This run uses the ASAP7 PDK with modified .lib files. The gates' delay, capacitance and power values were changed, so the results differ from those of the original ASAP7. The other PDK files (.lef, .gds, wire RC) are unchanged.

==> src/rtl/spi_rdid_shifter_if.sv <==
// Bus bundle between the SPI shift engine and its environment (request side plus SPI pins).
// id_match exists only when SPI_ID_CHECK_EN is defined.
interface spi_rdid_shifter_if;
   logic        start;
   logic [7:0]  tx_cmd;
   logic        busy;
   logic        done;
   logic [23:0] rx_data;
   logic        sck;
   logic        mosi;
   logic        miso;
   logic        cs_n;
`ifdef SPI_ID_CHECK_EN
   logic        id_match;
`endif

   // master: upstream FSM plus the flash device; slave: the shift engine
   modport master (
      output start, tx_cmd, miso,
      input  busy, done, rx_data, sck, mosi, cs_n
`ifdef SPI_ID_CHECK_EN
      , input id_match
`endif
   );

   modport slave (
      input  start, tx_cmd, miso,
      output busy, done, rx_data, sck, mosi, cs_n
`ifdef SPI_ID_CHECK_EN
      , output id_match
`endif
   );
endinterface

==> src/rtl/spi_rdid_shifter.sv <==
// SPI mode-0 engine: sends an 8-bit command, reads a 24-bit response, pulses done.
// Optional JEDEC ID compare output enabled by defining SPI_ID_CHECK_EN.
module spi_rdid_shifter #(
   parameter int unsigned CLK_DIV = 4
`ifdef SPI_ID_CHECK_EN
   , parameter logic [23:0] EXPECTED_ID = 24'h20BA18
`endif
) (
   input logic               clk,
   input logic               reset,
   spi_rdid_shifter_if.slave bus
);

   localparam int unsigned CntW = $clog2(CLK_DIV + 1);

   typedef enum logic [2:0] {StIdle, StSetup, StTx, StRx, StHold} state_e;

   state_e            state_q, state_d;
   logic [CntW-1:0]   div_q, div_d;
   logic [5:0]        bit_q, bit_d;
   logic              phase_q, phase_d;
   logic [7:0]        cmd_q, cmd_d;
   logic [23:0]       shift_q, shift_d;
   logic [23:0]       rx_q, rx_d;
   logic              done_q, done_d;
   logic              last_half;
   logic              sck_o, mosi_o, cs_n_o, busy_o;
`ifdef SPI_ID_CHECK_EN
   logic              id_q, id_d;
`endif

   assign last_half = (div_q == CntW'(CLK_DIV - 1));

   always_ff @(posedge clk) begin
      if (!reset) begin
         state_q <= StIdle;
         div_q   <= '0;
         bit_q   <= '0;
         phase_q <= 1'b0;
         cmd_q   <= '0;
         shift_q <= '0;
         rx_q    <= '0;
         done_q  <= 1'b0;
`ifdef SPI_ID_CHECK_EN
         id_q    <= 1'b0;
`endif
      end else begin
         state_q <= state_d;
         div_q   <= div_d;
         bit_q   <= bit_d;
         phase_q <= phase_d;
         cmd_q   <= cmd_d;
         shift_q <= shift_d;
         rx_q    <= rx_d;
         done_q  <= done_d;
`ifdef SPI_ID_CHECK_EN
         id_q    <= id_d;
`endif
      end
   end

   always_comb begin
      state_d = state_q;
      div_d   = div_q;
      bit_d   = bit_q;
      phase_d = phase_q;
      cmd_d   = cmd_q;
      shift_d = shift_q;
      rx_d    = rx_q;
      done_d  = 1'b0;
`ifdef SPI_ID_CHECK_EN
      id_d    = id_q;
`endif
      if (state_q != StIdle) begin
         div_d = last_half ? '0 : div_q + CntW'(1);
      end
      unique case (state_q)
         StIdle: begin
            if (bus.start) begin
               state_d = StSetup;
               cmd_d   = bus.tx_cmd;
               div_d   = '0;
               bit_d   = '0;
               phase_d = 1'b0;
               shift_d = '0;
            end
         end
         StSetup: begin
            if (last_half) state_d = StTx;
         end
         StTx, StRx: begin
            if (last_half) begin
               phase_d = ~phase_q;
               // the edge that raises sck is the one that samples miso
               if (!phase_q) begin
                  if (state_q == StRx) shift_d = {shift_q[22:0], bus.miso};
               end else begin
                  bit_d = bit_q + 6'd1;
                  if (state_q == StTx) cmd_d = {cmd_q[6:0], 1'b0};
                  if (bit_q == 6'd7) state_d = StRx;
                  else if (bit_q == 6'd31) state_d = StHold;
               end
            end
         end
         StHold: begin
            if (last_half) begin
               state_d = StIdle;
               done_d  = 1'b1;
               rx_d    = shift_q;
`ifdef SPI_ID_CHECK_EN
               id_d    = (shift_q == EXPECTED_ID);
`endif
            end
         end
         default: state_d = StIdle;
      endcase
   end

   always_comb begin
      sck_o  = phase_q && ((state_q == StTx) || (state_q == StRx));
      mosi_o = ((state_q == StSetup) || (state_q == StTx)) ? cmd_q[7] : 1'b0;
      cs_n_o = (state_q == StIdle);
      busy_o = (state_q != StIdle);
   end

   assign bus.sck     = sck_o;
   assign bus.mosi    = mosi_o;
   assign bus.cs_n    = cs_n_o;
   assign bus.busy    = busy_o;
   assign bus.done    = done_q;
   assign bus.rx_data = rx_q;
`ifdef SPI_ID_CHECK_EN
   assign bus.id_match = id_q;
`endif

endmodule

==> src/flat_wrapper.sv <==
// flat-port wrapper written by rule: the top's interface ports become plain ports
module spi_rdid_shifter_flat 
#(
   parameter int unsigned CLK_DIV = 4

)
  (clk, reset, bus_start, bus_tx_cmd, bus_miso, bus_busy, bus_done, bus_rx_data, bus_sck, bus_mosi, bus_cs_n);
  spi_rdid_shifter_if bus_i ();
  input logic clk;
  input logic reset;
  input wire logic [$bits(bus_i.start)-1:0] bus_start;
  input wire logic [$bits(bus_i.tx_cmd)-1:0] bus_tx_cmd;
  input wire logic [$bits(bus_i.miso)-1:0] bus_miso;
  output wire logic [$bits(bus_i.busy)-1:0] bus_busy;
  output wire logic [$bits(bus_i.done)-1:0] bus_done;
  output wire logic [$bits(bus_i.rx_data)-1:0] bus_rx_data;
  output wire logic [$bits(bus_i.sck)-1:0] bus_sck;
  output wire logic [$bits(bus_i.mosi)-1:0] bus_mosi;
  output wire logic [$bits(bus_i.cs_n)-1:0] bus_cs_n;
  assign bus_i.start = bus_start;
  assign bus_i.tx_cmd = bus_tx_cmd;
  assign bus_i.miso = bus_miso;
  assign bus_busy = bus_i.busy;
  assign bus_done = bus_i.done;
  assign bus_rx_data = bus_i.rx_data;
  assign bus_sck = bus_i.sck;
  assign bus_mosi = bus_i.mosi;
  assign bus_cs_n = bus_i.cs_n;
  spi_rdid_shifter #(.CLK_DIV(CLK_DIV)) u_core (.clk(clk), .reset(reset), .bus(bus_i));
endmodule
==> config.mk <==
export PLATFORM = asap7
export DESIGN_NAME = spi_rdid_shifter_flat
export DESIGN_NICKNAME = d
export VERILOG_FILES = /design/src/rtl/spi_rdid_shifter_if.sv /design/src/rtl/spi_rdid_shifter.sv /design/src/flat_wrapper.sv
export SDC_FILE = /design/constraint.sdc
export NUM_CORES = 1
export LEC_CHECK = 0
export BUFFER_PORTS_ARGS = -buffer_cell BUFx2_ASAP7_75t_R
export CAP_MARGIN = 20
export CORE_MARGIN = 1
export CORE_UTILIZATION = 46
export CORNER = TC
export DETAILED_ROUTE_END_ITERATION = 10
export MAX_ROUTING_LAYER = M5
export PLACE_DENSITY = 0.7
export SLEW_MARGIN = 10
export SYNTH_ARGS = -nofsm -noshare
export SYNTH_HDL_FRONTEND = slang
export SYNTH_SLANG_ARGS = --single-unit
export TC_NLDM_LIB_FILES = /design/modified/asap7sc7p5t_AO_RVT_TT_nldm_211120.lib /design/modified/asap7sc7p5t_INVBUF_RVT_TT_nldm_220122.lib /design/modified/asap7sc7p5t_OA_RVT_TT_nldm_211120.lib /design/modified/asap7sc7p5t_SIMPLE_RVT_TT_nldm_211120.lib /design/modified/asap7sc7p5t_SEQ_RVT_TT_nldm_220123.lib
==> constraint.sdc <==
# times in ps, capacitances in fF
create_clock -name clk -period 700 [get_ports clk]
set_clock_uncertainty 10 [all_clocks]
set_input_delay 70 -clock clk [delete_from_list [all_inputs] [get_ports clk]]
set_output_delay 70 -clock clk [all_outputs]
set_load 5 [all_outputs]
==> asap7_excerpts/config.mk <==
# From asap7/config.mk (excerpt)
# A value set with ?= is a default, which the design's own settings replace.
export DONT_USE_CELLS          = *x1p*_ASAP7* *xp*_ASAP7*
export DONT_USE_CELLS          += SDF* ICG*
export PLACE_DENSITY ?= 0.60
export MIN_ROUTING_LAYER       ?= M2
export MIN_CLK_ROUTING_LAYER   ?= M4
export MAX_ROUTING_LAYER       ?= M7
==> asap7_excerpts/tech.lef <==
# From asap7/lef/asap7_tech_1x_201209.lef (excerpt)
LAYER M2
  TYPE ROUTING ;
  DIRECTION HORIZONTAL ;
  WIDTH 0.018 ;
  PITCH 0.045 0.036 ;
END M2
LAYER M3
  TYPE ROUTING ;
  DIRECTION VERTICAL ;
  PITCH 0.036 ;
  WIDTH 0.018 ;
END M3
LAYER M4
  TYPE ROUTING ;
  DIRECTION HORIZONTAL ;
  PITCH 0.048 ;
  WIDTH 0.024 ;
END M4
LAYER M5
  TYPE ROUTING ;
  DIRECTION VERTICAL ;
  PITCH 0.048 ;
  WIDTH 0.024 ;
END M5
LAYER M6
  TYPE ROUTING ;
  DIRECTION HORIZONTAL ;
  PITCH 0.064 ;
  WIDTH 0.032 ;
END M6
LAYER M7
  TYPE ROUTING ;
  DIRECTION VERTICAL ;
  PITCH 0.064 ;
  WIDTH 0.032 ;
  TYPE ROUTING ;
  DIRECTION VERTICAL ;
END M7
# From asap7/lef/asap7sc7p5t_28_R_1x_220121a.lef (excerpt)
SITE asap7sc7p5t
  CLASS CORE ;
  SIZE 0.054 BY 0.270 ;
END asap7sc7p5t
==> asap7_excerpts/setRC.tcl <==
# From asap7/setRC.tcl (excerpt)
# kohm/um and fF/um, for estimates until the routed wires are extracted.
set_layer_rc -layer M2 -resistance 4.62311E-02 -capacitance 1.84542E-01
set_layer_rc -layer M3 -resistance 3.63251E-02 -capacitance 1.53955E-01
set_layer_rc -layer M4 -resistance 2.03083E-02 -capacitance 1.89434E-01
set_layer_rc -layer M5 -resistance 1.93005E-02 -capacitance 1.71593E-01
set_layer_rc -layer M6 -resistance 1.18619E-02 -capacitance 1.76146E-01
set_layer_rc -layer M7 -resistance 1.25311E-02 -capacitance 1.47030E-01
set_wire_rc -signal -resistance 3.23151E-02 -capacitance 1.73323E-01
set_wire_rc -clock -resistance 5.13971E-02 -capacitance 1.44549E-01
==> asap7_excerpts/modified/cells.lib <==
/* modified .lib: these are not the original PDK's values */
/* An excerpt, not the whole library; the values are the modified ones that the flow read. It holds,
   for a selection of cell families, the type with the most instances after synthesis (run 1). It
   also covers part of the worst setup path after synthesis (run 1). Some of that path's arcs have
   their delay table, with only the index points near the path's slews and loads. Of an arc's
   conditions, only those that set its delay on the path are kept. The other tables are samples, cut
   to their first index points. Units and nominal conditions, the same in each file, are given once.
   Other cells, attributes and tables are omitted. */
/* /design/modified/asap7sc7p5t_AO_RVT_TT_nldm_211120.lib (modified) */
library (asap7sc7p5t_AO_RVT_TT_nldm_211120) {
  delay_model : table_lookup;
  capacitive_load_unit (1,ff);
  leakage_power_unit : "1pW";
  time_unit : "1ps";
  voltage_unit : "1V";
  input_threshold_pct_fall : 50;
  input_threshold_pct_rise : 50;
  nom_voltage : 0.7;
  output_threshold_pct_fall : 50;
  output_threshold_pct_rise : 50;
  slew_lower_threshold_pct_fall : 10;
  slew_lower_threshold_pct_rise : 10;
  slew_upper_threshold_pct_fall : 90;
  slew_upper_threshold_pct_rise : 90;
  lu_table_template (delay_template_7x7_x1) {
    variable_1 : input_net_transition;
    variable_2 : total_output_net_capacitance;
  }
  cell (AO21x1_ASAP7_75t_R) {
    area : 0.08748;
    leakage_power () {
      value : 146.813;
    }
    pin (Y) {
      direction : output;
      function : "(A1 * A2) + (B)";
      timing () {
        related_pin : "A1";
        timing_sense : positive_unate;
        timing_type : combinational;
        cell_rise (delay_template_7x7_x1) {
          index_1 ("5, 10");
          index_2 ("0.72, 1.44");
          values ( \
            "20.1942, 24.1578", \
            "21.536, 25.4977" \
          );
        }
      }
    }
    pin (A1) {
      direction : input;
      capacitance : 0.550465;
      rise_capacitance : 0.550465;
      fall_capacitance : 0.542004;
    }
    pin (A2) {
      direction : input;
      capacitance : 0.56432;
      rise_capacitance : 0.56432;
      fall_capacitance : 0.563914;
    }
    pin (B) {
      direction : input;
      capacitance : 0.56503;
      rise_capacitance : 0.558865;
      fall_capacitance : 0.56503;
    }
  }
}
/* /design/modified/asap7sc7p5t_INVBUF_RVT_TT_nldm_220122.lib (modified) */
library (asap7sc7p5t_INVBUF_RVT_TT_nldm_211120) {
  lu_table_template (delay_template_7x7_x1) {
    variable_1 : input_net_transition;
    variable_2 : total_output_net_capacitance;
  }
  cell (BUFx2_ASAP7_75t_R) {
    area : 0.0729;
    leakage_power () {
      value : 230.56;
    }
    pin (Y) {
      direction : output;
      function : "A";
    }
    pin (A) {
      direction : input;
      capacitance : 0.710591;
      rise_capacitance : 0.710591;
      fall_capacitance : 0.710526;
    }
  }
  cell (BUFx6f_ASAP7_75t_R) {
    area : 0.1458;
    pin (Y) {
      direction : output;
      function : "A";
      timing () {
        related_pin : "A";
        timing_sense : positive_unate;
        timing_type : combinational;
        cell_fall (delay_template_7x7_x1) {
          index_1 ("20, 40");
          index_2 ("5.76, 11.52, 23.04");
          values ( \
            "35.6879, 41.415, 51.6073", \
            "44.9955, 50.9215, 61.1975" \
          );
        }
      }
    }
    pin (A) {
      direction : input;
      capacitance : 1.59982;
      rise_capacitance : 1.59825;
      fall_capacitance : 1.59982;
    }
  }
  cell (INVx1_ASAP7_75t_R) {
    area : 0.04374;
    leakage_power () {
      value : 47.0661;
    }
    pin (Y) {
      direction : output;
      function : "!A";
    }
    pin (A) {
      direction : input;
      capacitance : 0.762511;
      rise_capacitance : 0.762511;
      fall_capacitance : 0.762166;
    }
  }
  cell (INVx8_ASAP7_75t_R) {
    area : 0.1458;
    pin (Y) {
      direction : output;
      function : "!A";
      timing () {
        related_pin : "A";
        timing_sense : negative_unate;
        timing_type : combinational;
        cell_rise (delay_template_7x7_x1) {
          index_1 ("20, 40, 80");
          index_2 ("5.76, 11.52");
          values ( \
            "13.8921, 18.5917", \
            "18.6204, 24.9361", \
            "24.9011, 33.6243" \
          );
        }
      }
    }
    pin (A) {
      direction : input;
      capacitance : 5.671;
      rise_capacitance : 5.671;
      fall_capacitance : 5.66768;
    }
  }
}
/* /design/modified/asap7sc7p5t_OA_RVT_TT_nldm_211120.lib (modified) */
library (asap7sc7p5t_OA_RVT_TT_nldm_211120) {
  lu_table_template (delay_template_7x7_x1) {
    variable_1 : input_net_transition;
    variable_2 : total_output_net_capacitance;
  }
  power_lut_template (power_template_7x7_x1) {
    variable_1 : input_transition_time;
    variable_2 : total_output_net_capacitance;
  }
  cell (OA211x2_ASAP7_75t_R) {
    area : 0.11664;
    leakage_power () {
      value : 266.189;
    }
    pin (Y) {
      direction : output;
      function : "(A1 * B * C) + (A2 * B * C)";
      timing () {
        related_pin : "B";
        timing_sense : positive_unate;
        timing_type : combinational;
        when : "(A1 * !A2 * C)";
        cell_rise (delay_template_7x7_x1) {
          index_1 ("10, 20, 40, 80");
          index_2 ("1.44, 2.88");
          values ( \
            "39.705, 45.5453", \
            "43.0775, 48.9149", \
            "49.738, 55.4678", \
            "59.1162, 65.1365" \
          );
        }
      }
      internal_power () {
        related_pin : "C";
        when : "(!A1 * A2 * B)";
        rise_power (power_template_7x7_x1) {
          index_1 ("5, 10, 20");
          index_2 ("1.44, 2.88");
          values ( \
            "0.229888, 0.237439", \
            "0.22748, 0.235202", \
            "0.225766, 0.232895" \
          );
        }
      }
    }
    pin (A1) {
      direction : input;
      capacitance : 0.512497;
      rise_capacitance : 0.507279;
      fall_capacitance : 0.512497;
    }
    pin (A2) {
      direction : input;
      capacitance : 0.542753;
      rise_capacitance : 0.542484;
      fall_capacitance : 0.542753;
    }
    pin (B) {
      direction : input;
      capacitance : 0.413503;
      rise_capacitance : 0.413503;
      fall_capacitance : 0.406926;
    }
    pin (C) {
      direction : input;
      capacitance : 0.424677;
      rise_capacitance : 0.424677;
      fall_capacitance : 0.415649;
    }
  }
}
/* /design/modified/asap7sc7p5t_SIMPLE_RVT_TT_nldm_211120.lib (modified) */
library (asap7sc7p5t_SIMPLE_RVT_TT_nldm_211120) {
  lu_table_template (delay_template_7x7_x1) {
    variable_1 : input_net_transition;
    variable_2 : total_output_net_capacitance;
  }
  power_lut_template (power_template_7x7_x1) {
    variable_1 : input_transition_time;
    variable_2 : total_output_net_capacitance;
  }
  cell (AND3x1_ASAP7_75t_R) {
    area : 0.08748;
    leakage_power () {
      value : 155.17;
    }
    pin (Y) {
      direction : output;
      function : "(A * B * C)";
    }
    pin (A) {
      direction : input;
      capacitance : 0.778477;
      rise_capacitance : 0.777615;
      fall_capacitance : 0.778477;
    }
    pin (B) {
      direction : input;
      capacitance : 0.72998;
      rise_capacitance : 0.72998;
      fall_capacitance : 0.714253;
    }
    pin (C) {
      direction : input;
      capacitance : 0.729023;
      rise_capacitance : 0.729023;
      fall_capacitance : 0.711846;
    }
  }
  cell (AND3x4_ASAP7_75t_R) {
    area : 0.20412;
    pin (Y) {
      direction : output;
      function : "(A * B * C)";
      timing () {
        related_pin : "B";
        timing_sense : positive_unate;
        timing_type : combinational;
        cell_fall (delay_template_7x7_x1) {
          index_1 ("80, 160");
          index_2 ("11.52, 23.04");
          values ( \
            "109.724, 128.504", \
            "141.887, 161.251" \
          );
        }
      }
    }
    pin (A) {
      direction : input;
      capacitance : 1.31328;
      rise_capacitance : 1.31141;
      fall_capacitance : 1.31328;
    }
    pin (B) {
      direction : input;
      capacitance : 1.25775;
      rise_capacitance : 1.25775;
      fall_capacitance : 1.20961;
    }
    pin (C) {
      direction : input;
      capacitance : 1.29992;
      rise_capacitance : 1.29992;
      fall_capacitance : 1.25038;
    }
  }
  cell (NAND2x1_ASAP7_75t_R) {
    area : 0.08748;
    leakage_power () {
      value : 78.4625;
    }
    pin (Y) {
      direction : output;
      function : "(!A) + (!B)";
      timing () {
        related_pin : "B";
        timing_sense : negative_unate;
        timing_type : combinational;
        cell_rise (delay_template_7x7_x1) {
          index_1 ("5, 10, 20");
          index_2 ("0.72, 1.44");
          values ( \
            "13.4704, 18.3722", \
            "16.2592, 21.0698", \
            "21.2934, 26.8478" \
          );
        }
      }
      internal_power () {
        related_pin : "B";
        rise_power (power_template_7x7_x1) {
          index_1 ("5, 10");
          index_2 ("0.72, 1.44, 2.88");
          values ( \
            "0.131849, 0.137093, 0.141341", \
            "0.126662, 0.130771, 0.135524" \
          );
        }
      }
    }
    pin (A) {
      direction : input;
      capacitance : 0.960478;
      rise_capacitance : 0.960478;
      fall_capacitance : 0.925352;
    }
    pin (B) {
      direction : input;
      capacitance : 0.960621;
      rise_capacitance : 0.959178;
      fall_capacitance : 0.960621;
    }
  }
  cell (NOR2x1_ASAP7_75t_R) {
    area : 0.08748;
    leakage_power () {
      value : 95.1928;
    }
    pin (Y) {
      direction : output;
      function : "(!A * !B)";
    }
    pin (A) {
      direction : input;
      capacitance : 1.06144;
      rise_capacitance : 1.02157;
      fall_capacitance : 1.06144;
    }
    pin (B) {
      direction : input;
      capacitance : 1.07821;
      rise_capacitance : 1.07821;
      fall_capacitance : 1.07559;
    }
  }
  cell (NOR2x2_ASAP7_75t_R) {
    area : 0.1458;
    pin (Y) {
      direction : output;
      function : "(!A * !B)";
      timing () {
        related_pin : "B";
        timing_sense : negative_unate;
        timing_type : combinational;
        cell_fall (delay_template_7x7_x1) {
          index_1 ("20, 40, 80");
          index_2 ("2.88, 5.76, 11.52");
          values ( \
            "17.6351, 23.6196, 34.737", \
            "23.295, 31.0845, 43.1968", \
            "30.8503, 41.6349, 57.687" \
          );
        }
      }
    }
    pin (A) {
      direction : input;
      capacitance : 2.04664;
      rise_capacitance : 1.9744;
      fall_capacitance : 2.04664;
    }
    pin (B) {
      direction : input;
      capacitance : 2.17388;
      rise_capacitance : 2.17388;
      fall_capacitance : 2.16613;
    }
  }
  cell (OR4x1_ASAP7_75t_R) {
    area : 0.10206;
    leakage_power () {
      value : 152.782;
    }
    pin (Y) {
      direction : output;
      function : "(A) + (B) + (C) + (D)";
    }
    pin (A) {
      direction : input;
      capacitance : 0.661754;
      rise_capacitance : 0.661754;
      fall_capacitance : 0.657673;
    }
    pin (B) {
      direction : input;
      capacitance : 0.612559;
      rise_capacitance : 0.600592;
      fall_capacitance : 0.612559;
    }
    pin (C) {
      direction : input;
      capacitance : 0.608032;
      rise_capacitance : 0.596102;
      fall_capacitance : 0.608032;
    }
    pin (D) {
      direction : input;
      capacitance : 0.629628;
      rise_capacitance : 0.615819;
      fall_capacitance : 0.629628;
    }
  }
  cell (OR5x1_ASAP7_75t_R) {
    area : 0.11664;
    pin (Y) {
      direction : output;
      function : "(A) + (B) + (C) + (D) + (E)";
      timing () {
        related_pin : "C";
        timing_sense : positive_unate;
        timing_type : combinational;
        cell_fall (delay_template_7x7_x1) {
          index_1 ("10, 20, 40, 80");
          index_2 ("1.44, 2.88, 5.76");
          values ( \
            "52.5468, 60.3986, 73.2198", \
            "54.7547, 62.6148, 75.4215", \
            "58.9502, 66.7857, 79.5996", \
            "65.9917, 74.0639, 87.0152" \
          );
        }
      }
    }
    pin (A) {
      direction : input;
      capacitance : 0.573494;
      rise_capacitance : 0.573494;
      fall_capacitance : 0.57198;
    }
    pin (B) {
      direction : input;
      capacitance : 0.52133;
      rise_capacitance : 0.508553;
      fall_capacitance : 0.52133;
    }
    pin (C) {
      direction : input;
      capacitance : 0.519487;
      rise_capacitance : 0.506343;
      fall_capacitance : 0.519487;
    }
    pin (D) {
      direction : input;
      capacitance : 0.520186;
      rise_capacitance : 0.507316;
      fall_capacitance : 0.520186;
    }
    pin (E) {
      direction : input;
      capacitance : 0.561598;
      rise_capacitance : 0.547795;
      fall_capacitance : 0.561598;
    }
  }
  cell (XOR2x2_ASAP7_75t_R) {
    area : 0.16038;
    leakage_power () {
      value : 373.3;
    }
    pin (Y) {
      direction : output;
      function : "(A * !B) + (!A * B)";
      timing () {
        related_pin : "A";
        timing_sense : positive_unate;
        timing_type : combinational;
        when : "!B";
        cell_rise (delay_template_7x7_x1) {
          index_1 ("5, 10");
          index_2 ("1.44, 2.88, 5.76");
          values ( \
            "29.5646, 34.5786, 43.1718", \
            "31.1128, 36.1234, 44.7165" \
          );
        }
      }
    }
    pin (A) {
      direction : input;
      capacitance : 1.27996;
      rise_capacitance : 1.16641;
      fall_capacitance : 1.27996;
    }
    pin (B) {
      direction : input;
      capacitance : 1.35112;
      rise_capacitance : 1.35112;
      fall_capacitance : 1.34043;
    }
  }
}
/* /design/modified/asap7sc7p5t_SEQ_RVT_TT_nldm_220123.lib (modified) */
library (asap7sc7p5t_SEQ_RVT_TT_nldm_220123) {
  lu_table_template (delay_template_7x7) {
    variable_1 : input_net_transition;
    variable_2 : total_output_net_capacitance;
  }
  power_lut_template (passive_power_template_7x1) {
    variable_1 : input_transition_time;
  }
  cell (DFFHQNx1_ASAP7_75t_R) {
    area : 0.2916;
    leakage_power () {
      value : 209.061;
    }
    pin (QN) {
      direction : output;
      function : "IQN";
      timing () {
        related_pin : "CLK";
        timing_sense : non_unate;
        timing_type : rising_edge;
        cell_fall (delay_template_7x7) {
          index_1 ("5, 10");
          index_2 ("2.88, 5.76, 11.52");
          values ( \
            "107.869, 130.609, 168.365", \
            "111.05, 133.791, 171.537" \
          );
        }
      }
    }
    pin (CLK) {
      direction : input;
      capacitance : 0.640894;
      rise_capacitance : 0.64053;
      fall_capacitance : 0.640894;
      internal_power () {
        when : "(!D * !QN)";
        fall_power (passive_power_template_7x1) {
          index_1 ("5, 10");
          values ( \
            "0.418901, 0.416396" \
          );
        }
      }
    }
    pin (D) {
      direction : input;
      capacitance : 0.75441;
      rise_capacitance : 0.75441;
      fall_capacitance : 0.750203;
    }
    ff (IQN,IQNN) {
      clocked_on : "CLK";
      next_state : "!D";
    }
  }
}
Results with the modified .lib:
Use of the excerpt's cells after synthesis (run 1) --
Instances and area:
- DFFHQNx1 | number 70, area of all instances 20.412 um^2
- INVx1 | number 65, area of all instances 2.843 um^2
- OA211x2 | number 38, area of all instances 4.432 um^2
- NAND2x1 | number 38, area of all instances 3.324 um^2
- AO21x1 | number 15, area of all instances 1.312 um^2
- BUFx2 | number 13, area of all instances 0.948 um^2
- NOR2x1 | number 12, area of all instances 1.050 um^2
- AND3x1 | number 6, area of all instances 0.525 um^2
- OR4x1 | number 5, area of all instances 0.510 um^2
- OR5x1 | number 3, area of all instances 0.350 um^2
- BUFx6f | number 2, area of all instances 0.292 um^2
- AND3x4 | number 1, area of all instances 0.204 um^2
- XOR2x2 | number 1, area of all instances 0.160 um^2
- INVx8 | number 1, area of all instances 0.146 um^2
- NOR2x2 | number 1, area of all instances 0.146 um^2
- types not in the excerpt (17) | number 60, area of all instances 7.684 um^2
- total | number 331, area of all instances 44.338 um^2

Cell delays on the worst setup path before layout (run 1) --
OpenSTA, ideal clock, no wires.
Start of the path: kind register to register, launch clock arrival 0.0 ps
Arcs:
- DFFHQNx1 | timing arc CLK -> QN, edges rise -> fall, slew at the input 0.0 ps, fanout 6, load capacitance 5.03 fF, arc delay 121.6 ps
- AND3x4 | timing arc B -> Y, edges fall -> fall, slew at the input 88.8 ps, fanout 4, load capacitance 11.85 fF, arc delay 113.8 ps
- INVx8 | timing arc A -> Y, edges fall -> rise, slew at the input 52.1 ps, fanout 5, load capacitance 9.26 fF, arc delay 24.8 ps
- NOR2x2 | timing arc B -> Y, edges rise -> fall, slew at the input 28.8 ps, fanout 6, load capacitance 4.31 fF, arc delay 23.5 ps
- OR5x1 | timing arc C -> Y, edges fall -> fall, slew at the input 25.7 ps, fanout 1, load capacitance 1.60 fF, arc delay 56.8 ps
- BUFx6f | timing arc A -> Y, edges fall -> fall, slew at the input 24.9 ps, fanout 7, load capacitance 7.36 fF, arc delay 39.6 ps
- BUFx6f | timing arc A -> Y, edges fall -> fall, slew at the input 20.4 ps, fanout 10, load capacitance 6.12 fF, arc delay 36.2 ps
- NAND2x1 | timing arc B -> Y, edges fall -> rise, slew at the input 17.9 ps, fanout 1, load capacitance 0.41 fF, arc delay 18.0 ps
- OA211x2 | timing arc B -> Y, edges rise -> rise, slew at the input 33.8 ps, fanout 1, load capacitance 0.75 fF, arc delay 44.9 ps
End of the path: data arrival time 479.2 ps, data required time 651.4 ps, path slack 172.2 ps

Results with the modified .lib:
==> results of run 1 <==
[final timing paths]
path | slack (ps) | cells past startpoint | endpoint
worst min register to register | 87 | 1 | u_core.shift_q[12]
worst max register to register | 78 | 6 | u_core.cmd_q[5]
worst min-delay path | 17 | 4 | u_core.cmd_q[6]
worst max-delay path | 78 | 6 | u_core.cmd_q[5]
[Yosys cell counts]
library cell / n
OAI21x1: 6
BUFx12f: 2
BUFx2: 13
NOR2x2: 1
AOI21x1: 5
AND2x2: 3
AND3x4: 1
OA211x2: 38
BUFx6f: 2
INVx1: 65
NAND2x2: 1
BUFx3: 1
AO21x1: 15
OA21x2: 2
AOI211x1: 1
NOR3x1: 1
INVx8: 1
DFFHQNx1: 70
AO32x1: 1
OR3x1: 5
NAND2x1: 38
AND3x1: 6
NOR2x1: 12
INVx2: 1
OR5x1: 3
AND5x1: 3
OAI22x1: 24
AND3x2: 1
OR4x1: 5
AND4x1: 1
XOR2x2: 1
OR2x2: 2
[tightest hold or removal path: stages]
cell and delay (ps):
BUFx2 23, BUFx2 28, AO21x1 24, OA211x2 43
[placed cells by master (no fill, tap or decap), drive strengths merged]
cell type / netlist / routed
AO21: 15 / 15
OR3: 5 / 5
NAND2: 39 / 39
AND4: 1 / 1
DFFHQN: 70 / 70
NOR3: 1 / 1
NOR2: 13 / 13
OR5: 3 / 3
AOI211: 1 / 1
AND2: 3 / 3
AND5: 3 / 3
INV: 67 / 70
AND3: 8 / 8
AOI21: 5 / 5
BUF: 18 / 70
OA211: 38 / 38
OR2: 2 / 2
OR4: 5 / 5
AO32: 1 / 1
XOR2: 1 / 1
CKINVDC: 0 / 1
OAI21: 6 / 6
OA21: 2 / 2
OAI22: 24 / 24
[logic make-up after synthesis]
logic type,after synthesis
AO/OA/AOI/OAI,92
XOR/XNOR,1
buffers and inverters,85
flip-flops,70
AND/OR/NAND/NOR,83
[timing repair]
item	4_1_cts	5_1_grt
resized for setup	0	0
hold buffers	12	1
setup endpoints to repair	0	0
hold endpoints to repair	12	1
[state kept, by name (all words and copies together) (netlist names)]
signal	cells
u_core.div_q	3
u_core.state_q	3
u_core.bit_q	6
u_core.shift_q	24
u_core.bus.rx_data	24
u_core.cmd_q	8
u_core.bus.done	1
u_core.phase_q	1
[metrics by stage]
step	instance area [µm²]	setup slack (ps)	cells	hold slack (ps)
final	51.2	78.1	459	16.6
after global routing	51.2	66.4	459	7.23
after CTS	50.9	57.6	456	1.81
after detailed placement	47.9	75.3	429	96.2
after global placement	47.9	86.6	429	94.6
after floorplan	44.3	172	331	65.0
[layer usage]
layer	wire length, µm	vias up	share of wire
M1	-	1215	-
M2	284	1526	0.41
M3	327	116	0.47
M4	57	29	0.082
M5	22	0	0.032
M6	0	0	0
M7	0	-	0
[power breakdown]
group | internal (mW) | total, mW | leakage (nW) | switching, mW
clock network | 0.0367 | 0.0925 | 3.80 | 0.0558
registers | 0.0976 | 0.108 | 14.0 | 0.0105
logic | 0.0411 | 0.113 | 39.8 | 0.0722
[cell type report]
type	count	area, µm²
well taps	72	2.10
clock buffers	11	1.53
flip-flops and latches	70	20.4
repair buffers	59	4.56
clock inverters	4	0.539
fillers	485	43.8
multi-input cells	176	19.0
inverters	67	3.05
==> impl_metrics.ini, run 1 <==
[floorplan]
start_util = 0.467
fp.dieH_um = 11.8
fp-row-count = 36
die_area_um2 = 140
ios = 41
coreArea_um2 = 95.0
die_w_um = 11.8

[hold_path]
min-delay-start = bus_tx_cmd[6]
hp-class = in -> reg

[cells_and_area]
utilization = 0.539
drive_gt1_frac = 0.326
area_growth_pct = 15.5
n_antenna_cell = 0
nets = 395

[clock_tree]
clk_pin_slew_ps = 72
htreeDepth = 3
cts.path.max_buffers = 2
tritoncts = built
clock_latency_ps = 117
cts_setup_buffers = 0
cts-root-buf = BUFx2
cts_num_sinks = 70
cts-buffers-inserted = 9

[critical_path]
critPathMaxFanout = 16
cp-startpoint = u_core.state_q[2]
cp_top_family = simple AND/OR/NAND/NOR gates
arrival_ps = 702
cpMaxStageDelayCell = DFFHQNx1
crit_type = reg -> reg
start_kind = flip-flop
worstPathCellList = AND3x4, INVx8, NOR2x2, OR5x1, NAND2x1, OA211x2
cp-end-kind = flip-flop
worst-path-buf-inv = 1
cp.required_ps = 780
r2r-start = u_core.state_q[2]
cp_slowest_stage_delay_ps = 195

[sta]
fin_crit_ps = 622
finalMaxSlewViolations = 0
finalCritPeriodShare = 0.888
rsz0062_at_grt = no
worstMarginPinSlew_ps = 207
setup_viol = 0
hold_viol_final = 0
max_freq_ghz = 1.61
setup_tns_ps = 0
slew_headroom = 0.354

[run]
drv_cap = 0

[global_route]
grt_pass1_vias = 2682
busiest_layer = M2
grt_start_max_net_pins = 31
overflow = 0
m3_usage = 0.123
grt_first_pass_wirelength_um = 1170
grt_use_m4 = 0.0282
grt_usage = 0.0838
m2_usage = 0.142

[place]
port_buffers = 40
place.gp.congestion = 0.514
hpwl_um = 475

[power_and_ir_drop]
cellLeakagePower_nw = 57.6
finalPower_mw = 0.314
power-per-cell-area_nw_per_um2 = 6130
vdd_drop_max_mv = 1.80

[detailed_routing]
drc_errors = 0
wirelength_um = 692
wl_per_cell_um = 1.51
vias_per_cell = 6.29
dr.pass1.iters = 2
antenna_left = 0
vias = 2886
drt_iter0_markers = 85

[yosys]
avgSynthCellArea_um2 = 0.134
synth_top_area_cell = DFFHQNx1
synth_compound_area_frac = 0.249
synth_comb_area_leader = compound AO/OA/AOI/OAI gates
synth_adder_area_share = 0
yosysUniqueCellTypes = 32
syn_nets = 343
synth_seq_area_share = 0.460
ys_top_cells_by_area = DFFHQNx1 46%, OA211x2 10%, OAI22x1 7.9%, NAND2x1 7.5%, INVx1 6.4%
netlist_instances = 331
ys.warnings.count = 1
synth_simple_gate_area_frac = 0.177
yosys.area.top_type_share = 0.460
synth_seq_cells = 70
synth_xor_area_frac = 0.00362
syn_area_um2 = 44.3

[outcome]
status = completed
Note: power is estimated with default switching activity, not from simulation.
==> run 2: changes to the inputs <==
- CORE_ASPECT_RATIO: not set -> 0.6
- CORE_UTILIZATION: 46 -> 58
- PLACE_DENSITY: 0.7 -> 0.84
Results with the modified .lib:
==> run 2 against run 1 <==
Against the previous run:
- sequential power is essentially flat
- first-iteration DRC count is 22% higher
- sequential share of layout area rose by 1.3 points
- critical path type unchanged
- clock power decreased by 2%
- fmax grew 1.7%
- largest cell class unchanged
- die area fell by 17%
- global-route usage rose by 2.0 points
- sequential cell count did not move
- utilization grew 14 points
- via count up 1.5%
- routed wire length rose by 5.1%
- hold slack got worse by 11 ps
==> impl_metrics.ini, run 2 (synthesis results as in run 1) <==
[place]
dpl_cell_area_um2 = 47.2
place.gp.congestion = 0.641
hpwl_um = 510
post-place-ws_ps = 75.4
port_buffers = 40

[sta]
slew_headroom = 0.346
max_freq_ghz = 1.64
rsz0062_at_grt = no
fin_crit_ps = 611
setup_tns_ps = 0
setup_slack_ps = 88.7
finalCritPeriodShare = 0.873
hold_viol_final = 0
worstMarginPinSlew_ps = 209
setup_viol = 0
finalMaxSlewViolations = 0

[detailed_routing]
wl_m4_um = 78
top_layer = M5
dr.pass1.iters = 4
m2Wirelength_um = 310
vias_per_cell = 6.87
vias = 2928
wl_per_cell_um = 1.71
drt_iter0_markers = 104
wirelength_um = 727
antenna_left = 0
wl_m3_um = 311
drc_errors = 0

[cells_and_area]
stdcell_area_um2 = 49.6
final_cell_mix = 70 x DFFHQNx1, 65 x INVx1, 45 x BUFx2
drive_gt1_frac = 0.310
nets = 385
area_growth_pct = 11.9
final_common_cell = DFFHQNx1
n_antenna_cell = 0

[hold_path]
hp-class = in -> reg

[floorplan]
die_area_um2 = 117
fp.dieH_um = 8.77
fp-row-count = 24
start_util = 0.609
ios = 41
coreArea_um2 = 72.8
die_w_um = 13.3

[clock_tree]
cts.path.max_buffers = 2
cts_setup_buffers = 0
tritoncts = built
cts_num_sinks = 70
clock_latency_ps = 109
cts-root-buf = BUFx4
clk_pin_slew_ps = 41
post_cts_resized = 0
cts-buffers-inserted = 9
htreeDepth = 3
cts_hold_buf = 3

[critical_path]
r2r_slack_ps = 89
worstPathCellList = AND3x4, INVx8, NOR2x2, OR5x1, NAND2x1, OA211x2
worst-path-buf-inv = 1
arrival_ps = 684
crit_type = reg -> reg
cp-end-kind = flip-flop
start_kind = flip-flop
cp_top_family = simple AND/OR/NAND/NOR gates
cp_slowest_stage_delay_ps = 182
critPathMaxFanout = 16
cpMaxStageDelayCell = DFFHQNx1
cp.required_ps = 772

[global_route]
grt_pass1_vias = 2657
grt_usage = 0.104
grt_start_max_net_pins = 44
grt_first_pass_wirelength_um = 1200
overflow = 0

[run]
drv_cap = 0

[outcome]
status = completed

[power_and_ir_drop]
cellLeakagePower_nw = 56.5
power-per-cell-area_nw_per_um2 = 6300
vdd_drop_max_mv = 3.15
-- run 2: cell types whose count changed in the layout (fill, tap and decap cells not counted) --
cell | previous run | this run
BUFx2 | 62 | 45
INVx4 | 0 | 1
BUFx4 | 0 | 9
BUFx4f | 0 | 2
BUFx24 | 2 | 1
INVx3 | 3 | 1
CKINVDCx5p33 | 1 | 0
-- run 2: cell type report --
class	count	area, µm²
multi-input cells	176	19.0
clock inverters	2	0.160
repair buffers	49	3.83
well taps	48	1.40
clock buffers	14	1.74
fillers	378	23.2
inverters	67	3.05
flip-flops and latches	70	20.4
-- run 2: worst min-delay path, stage by stage --
cell     delay (ps)
BUFx2            23
BUFx2            28
INVx1             9
OR3x1            17
AOI21x1          11
-- run 2: layer usage --
metal  GRT usage  vias up
M7             -        -
M6             -        0
M5        0.0298        0
M4        0.0337       35
M3         0.133      187
M2         0.198     1510
M1             -     1196
-- run 2: power breakdown --
part | switching, mW | internal (mW) | leakage [nW]
Sequential | 0.0109 | 0.0973 | 14.0
Clock | 0.0527 | 0.0383 | 3.88
Combinational | 0.0726 | 0.0405 | 38.6
Total | 0.136 | 0.176 | 56.5
-- run 2: worst paths after layout --
check / from / cells past startpoint / endpoint
min: bus_tx_cmd[0] / 5 / u_core.cmd_q[0]
min reg2reg: u_core.shift_q[23] / 1 / u_core.shift_q[23]
max reg2reg: u_core.state_q[2] / 6 / u_core.cmd_q[5]
max: u_core.state_q[2] / 6 / u_core.cmd_q[5]
-- run 2: per-stage QoR --
stage / util / cells / power [mW] / hold WS, ps
final: 0.682 / 426 / 0.312 / 5.83
after global routing: 0.682 / 426 / 0.321 / 0.542
after CTS: 0.678 / 424 / 0.308 / 2.62
after detailed placement: 0.649 / 405 / 0.220 / 93.9
after global placement: 0.649 / 405 / 0.219 / 93.2
after floorplan: - / 331 / 0.219 / 65.0
==> run 3: changes to the inputs <==
- clock period: 700 -> 620 ps (I/O delays scaled with it)
Results with the modified .lib:
==> run 3 against run 2 <==
Against the previous run:
- global-route usage up 0.13 points
- sequential power up 12%
- critical path depth fell by 2
- sequential share of layout area decreased by 1.5 points
- worst setup slack worse by 25 ps
- via count up 0.31%
- cell area increased by 3.8%
- routed wire length rose by 0.55%
- register-to-register slack worse by 18 ps
- cell count increased by 2.8%
- critical endpoint is now bus_mosi
==> impl_metrics.ini, run 3 (synthesis results as in run 1) <==
[outcome]
status = completed

[cells_and_area]
area_growth_pct = 16.2
final_cell_mix = 70 x DFFHQNx1, 65 x INVx1, 55 x BUFx2
nets = 397
drive_gt1_frac = 0.331
final_common_cell = DFFHQNx1
n_antenna_cell = 0
n_fill_cell = 345

[sta]
setup_slack_ps = 64.1
setup_tns_ps = 0
fin_crit_ps = 556
hold_viol_final = 0
slew_headroom = 0.526
worstMarginPinSlew_ps = 152
max_freq_ghz = 1.80
finalMaxSlewViolations = 0
rsz0062_at_grt = no
finalCritPeriodShare = 0.897
setup_viol = 0

[floorplan]
start_util = 0.609
fp.dieH_um = 8.77
die_w_um = 13.3
fp-row-count = 24
ios = 41
coreArea_um2 = 72.8
die_area_um2 = 117

[critical_path]
arrival_ps = 484
cp.required_ps = 548
critPathMaxFanout = 5
cp-end-kind = output port
r2r_cells = 6
r2r-start = u_core.state_q[1]
r2r-end = u_core.cmd_q[7]
r2r_slack_ps = 71
start_kind = flip-flop
crit_type = reg -> out

[detailed_routing]
drt_iter0_markers = 97
vias_per_cell = 6.71
vias = 2937
drc_errors = 0
antenna_left = 0
dr.pass1.iters = 3
wl_per_cell_um = 1.67
wirelength_um = 731

[global_route]
overflow = 0
grt_first_pass_wirelength_um = 1230
grt_pass1_vias = 2747
grt_start_max_net_pins = 50
grt_usage = 0.105

[clock_tree]
cts-buffers-inserted = 9
htreeDepth = 3
clock_latency_ps = 111
cts-root-buf = BUFx4
cts.path.max_buffers = 2
tritoncts = built
clk_pin_slew_ps = 49
post_cts_resized = 0
cts_num_sinks = 70
cts_setup_buffers = 0

[place]
post-place-ws_ps = 87.7
place.gp.congestion = 0.630
port_buffers = 40
hpwl_um = 492

[power_and_ir_drop]
vdd_drop_max_mv = 3.88
power-per-cell-area_nw_per_um2 = 7280
finalPower_mw = 0.375
cellLeakagePower_nw = 59.0

[run]
drv_cap = 0

[hold_path]
hp-class = in -> reg
min_to = u_core.shift_q[0]
min-delay-start = bus_miso
whs_path_depth = 5
## run 3: how the worst max path moves through the flow
stage / startpoint / end / slack [ps] / depth (start not counted)
final: u_core.state_q[0] / bus_mosi / 64 / 4
after global routing: u_core.state_q[0] / bus_mosi / 54 / 4
after CTS: u_core.state_q[0] / bus_mosi / 67 / 4
after detailed placement: u_core.state_q[1] / u_core.cmd_q[7] / 88 / 6
after global placement: u_core.state_q[1] / u_core.cmd_q[5] / 103 / 6
after floorplan: u_core.state_q[1] / u_core.cmd_q[6] / 92 / 8
## run 3: power by group
group	switching, mW	total [mW]	internal (mW)	leakage [nW]
clock	0.0713	0.124	0.0522	4.87
sequential	0.0110	0.121	0.110	14.0
combinational	0.0847	0.130	0.0456	40.1
total	0.167	0.375	0.208	59.0
## run 3: repair_timing
action	in CTS	in global routing
setup endpoints to repair	0	0
hold endpoints to repair	14	0
hold buffers	15	0
## run 3: critical path: stages, from the launching register on
cell and delay, ps:
DFFHQNx1 147, INVx1 58, AND3x1 80, OA21x2 43, BUFx2 43
## run 3: layer usage
metal | track usage | vias to the layer above | wire length [µm]
M7 | - | - | 0
M6 | - | 0 | 0
M5 | 0.0338 | 0 | 26
M4 | 0.0289 | 37 | 56
M3 | 0.143 | 147 | 330
M2 | 0.192 | 1533 | 318
M1 | - | 1220 | -
## run 3: stage by stage
| stage | instances | cell area (µm²) | util | hold slack, ps |
|---|---|---|---|---|
| floorplan | 331 | 44.3 | - | 57.0 |
| global placement | 407 | 47.4 | 0.652 | 86.1 |
| detailed placement | 407 | 47.4 | 0.652 | 86.3 |
| CTS | 438 | 51.5 | 0.708 | 5.38 |
| global route | 438 | 51.5 | 0.708 | 2.95 |
| finish | 438 | 51.5 | 0.708 | 7.32 |
## run 3: area by class of cell
| type | count | area (µm²) | area share |
|---|---|---|---|
| sequential | 70 | 20.4 | 0.396 |
| multi-input combinational | 176 | 19.0 | 0.369 |
| timing repair buffer | 61 | 4.65 | 0.0903 |
| inverter | 67 | 3.05 | 0.0592 |
| clock buffer | 11 | 1.79 | 0.0348 |
| tap | 48 | 1.40 | 0.0272 |
| clock inverter | 5 | 1.18 | 0.0229 |
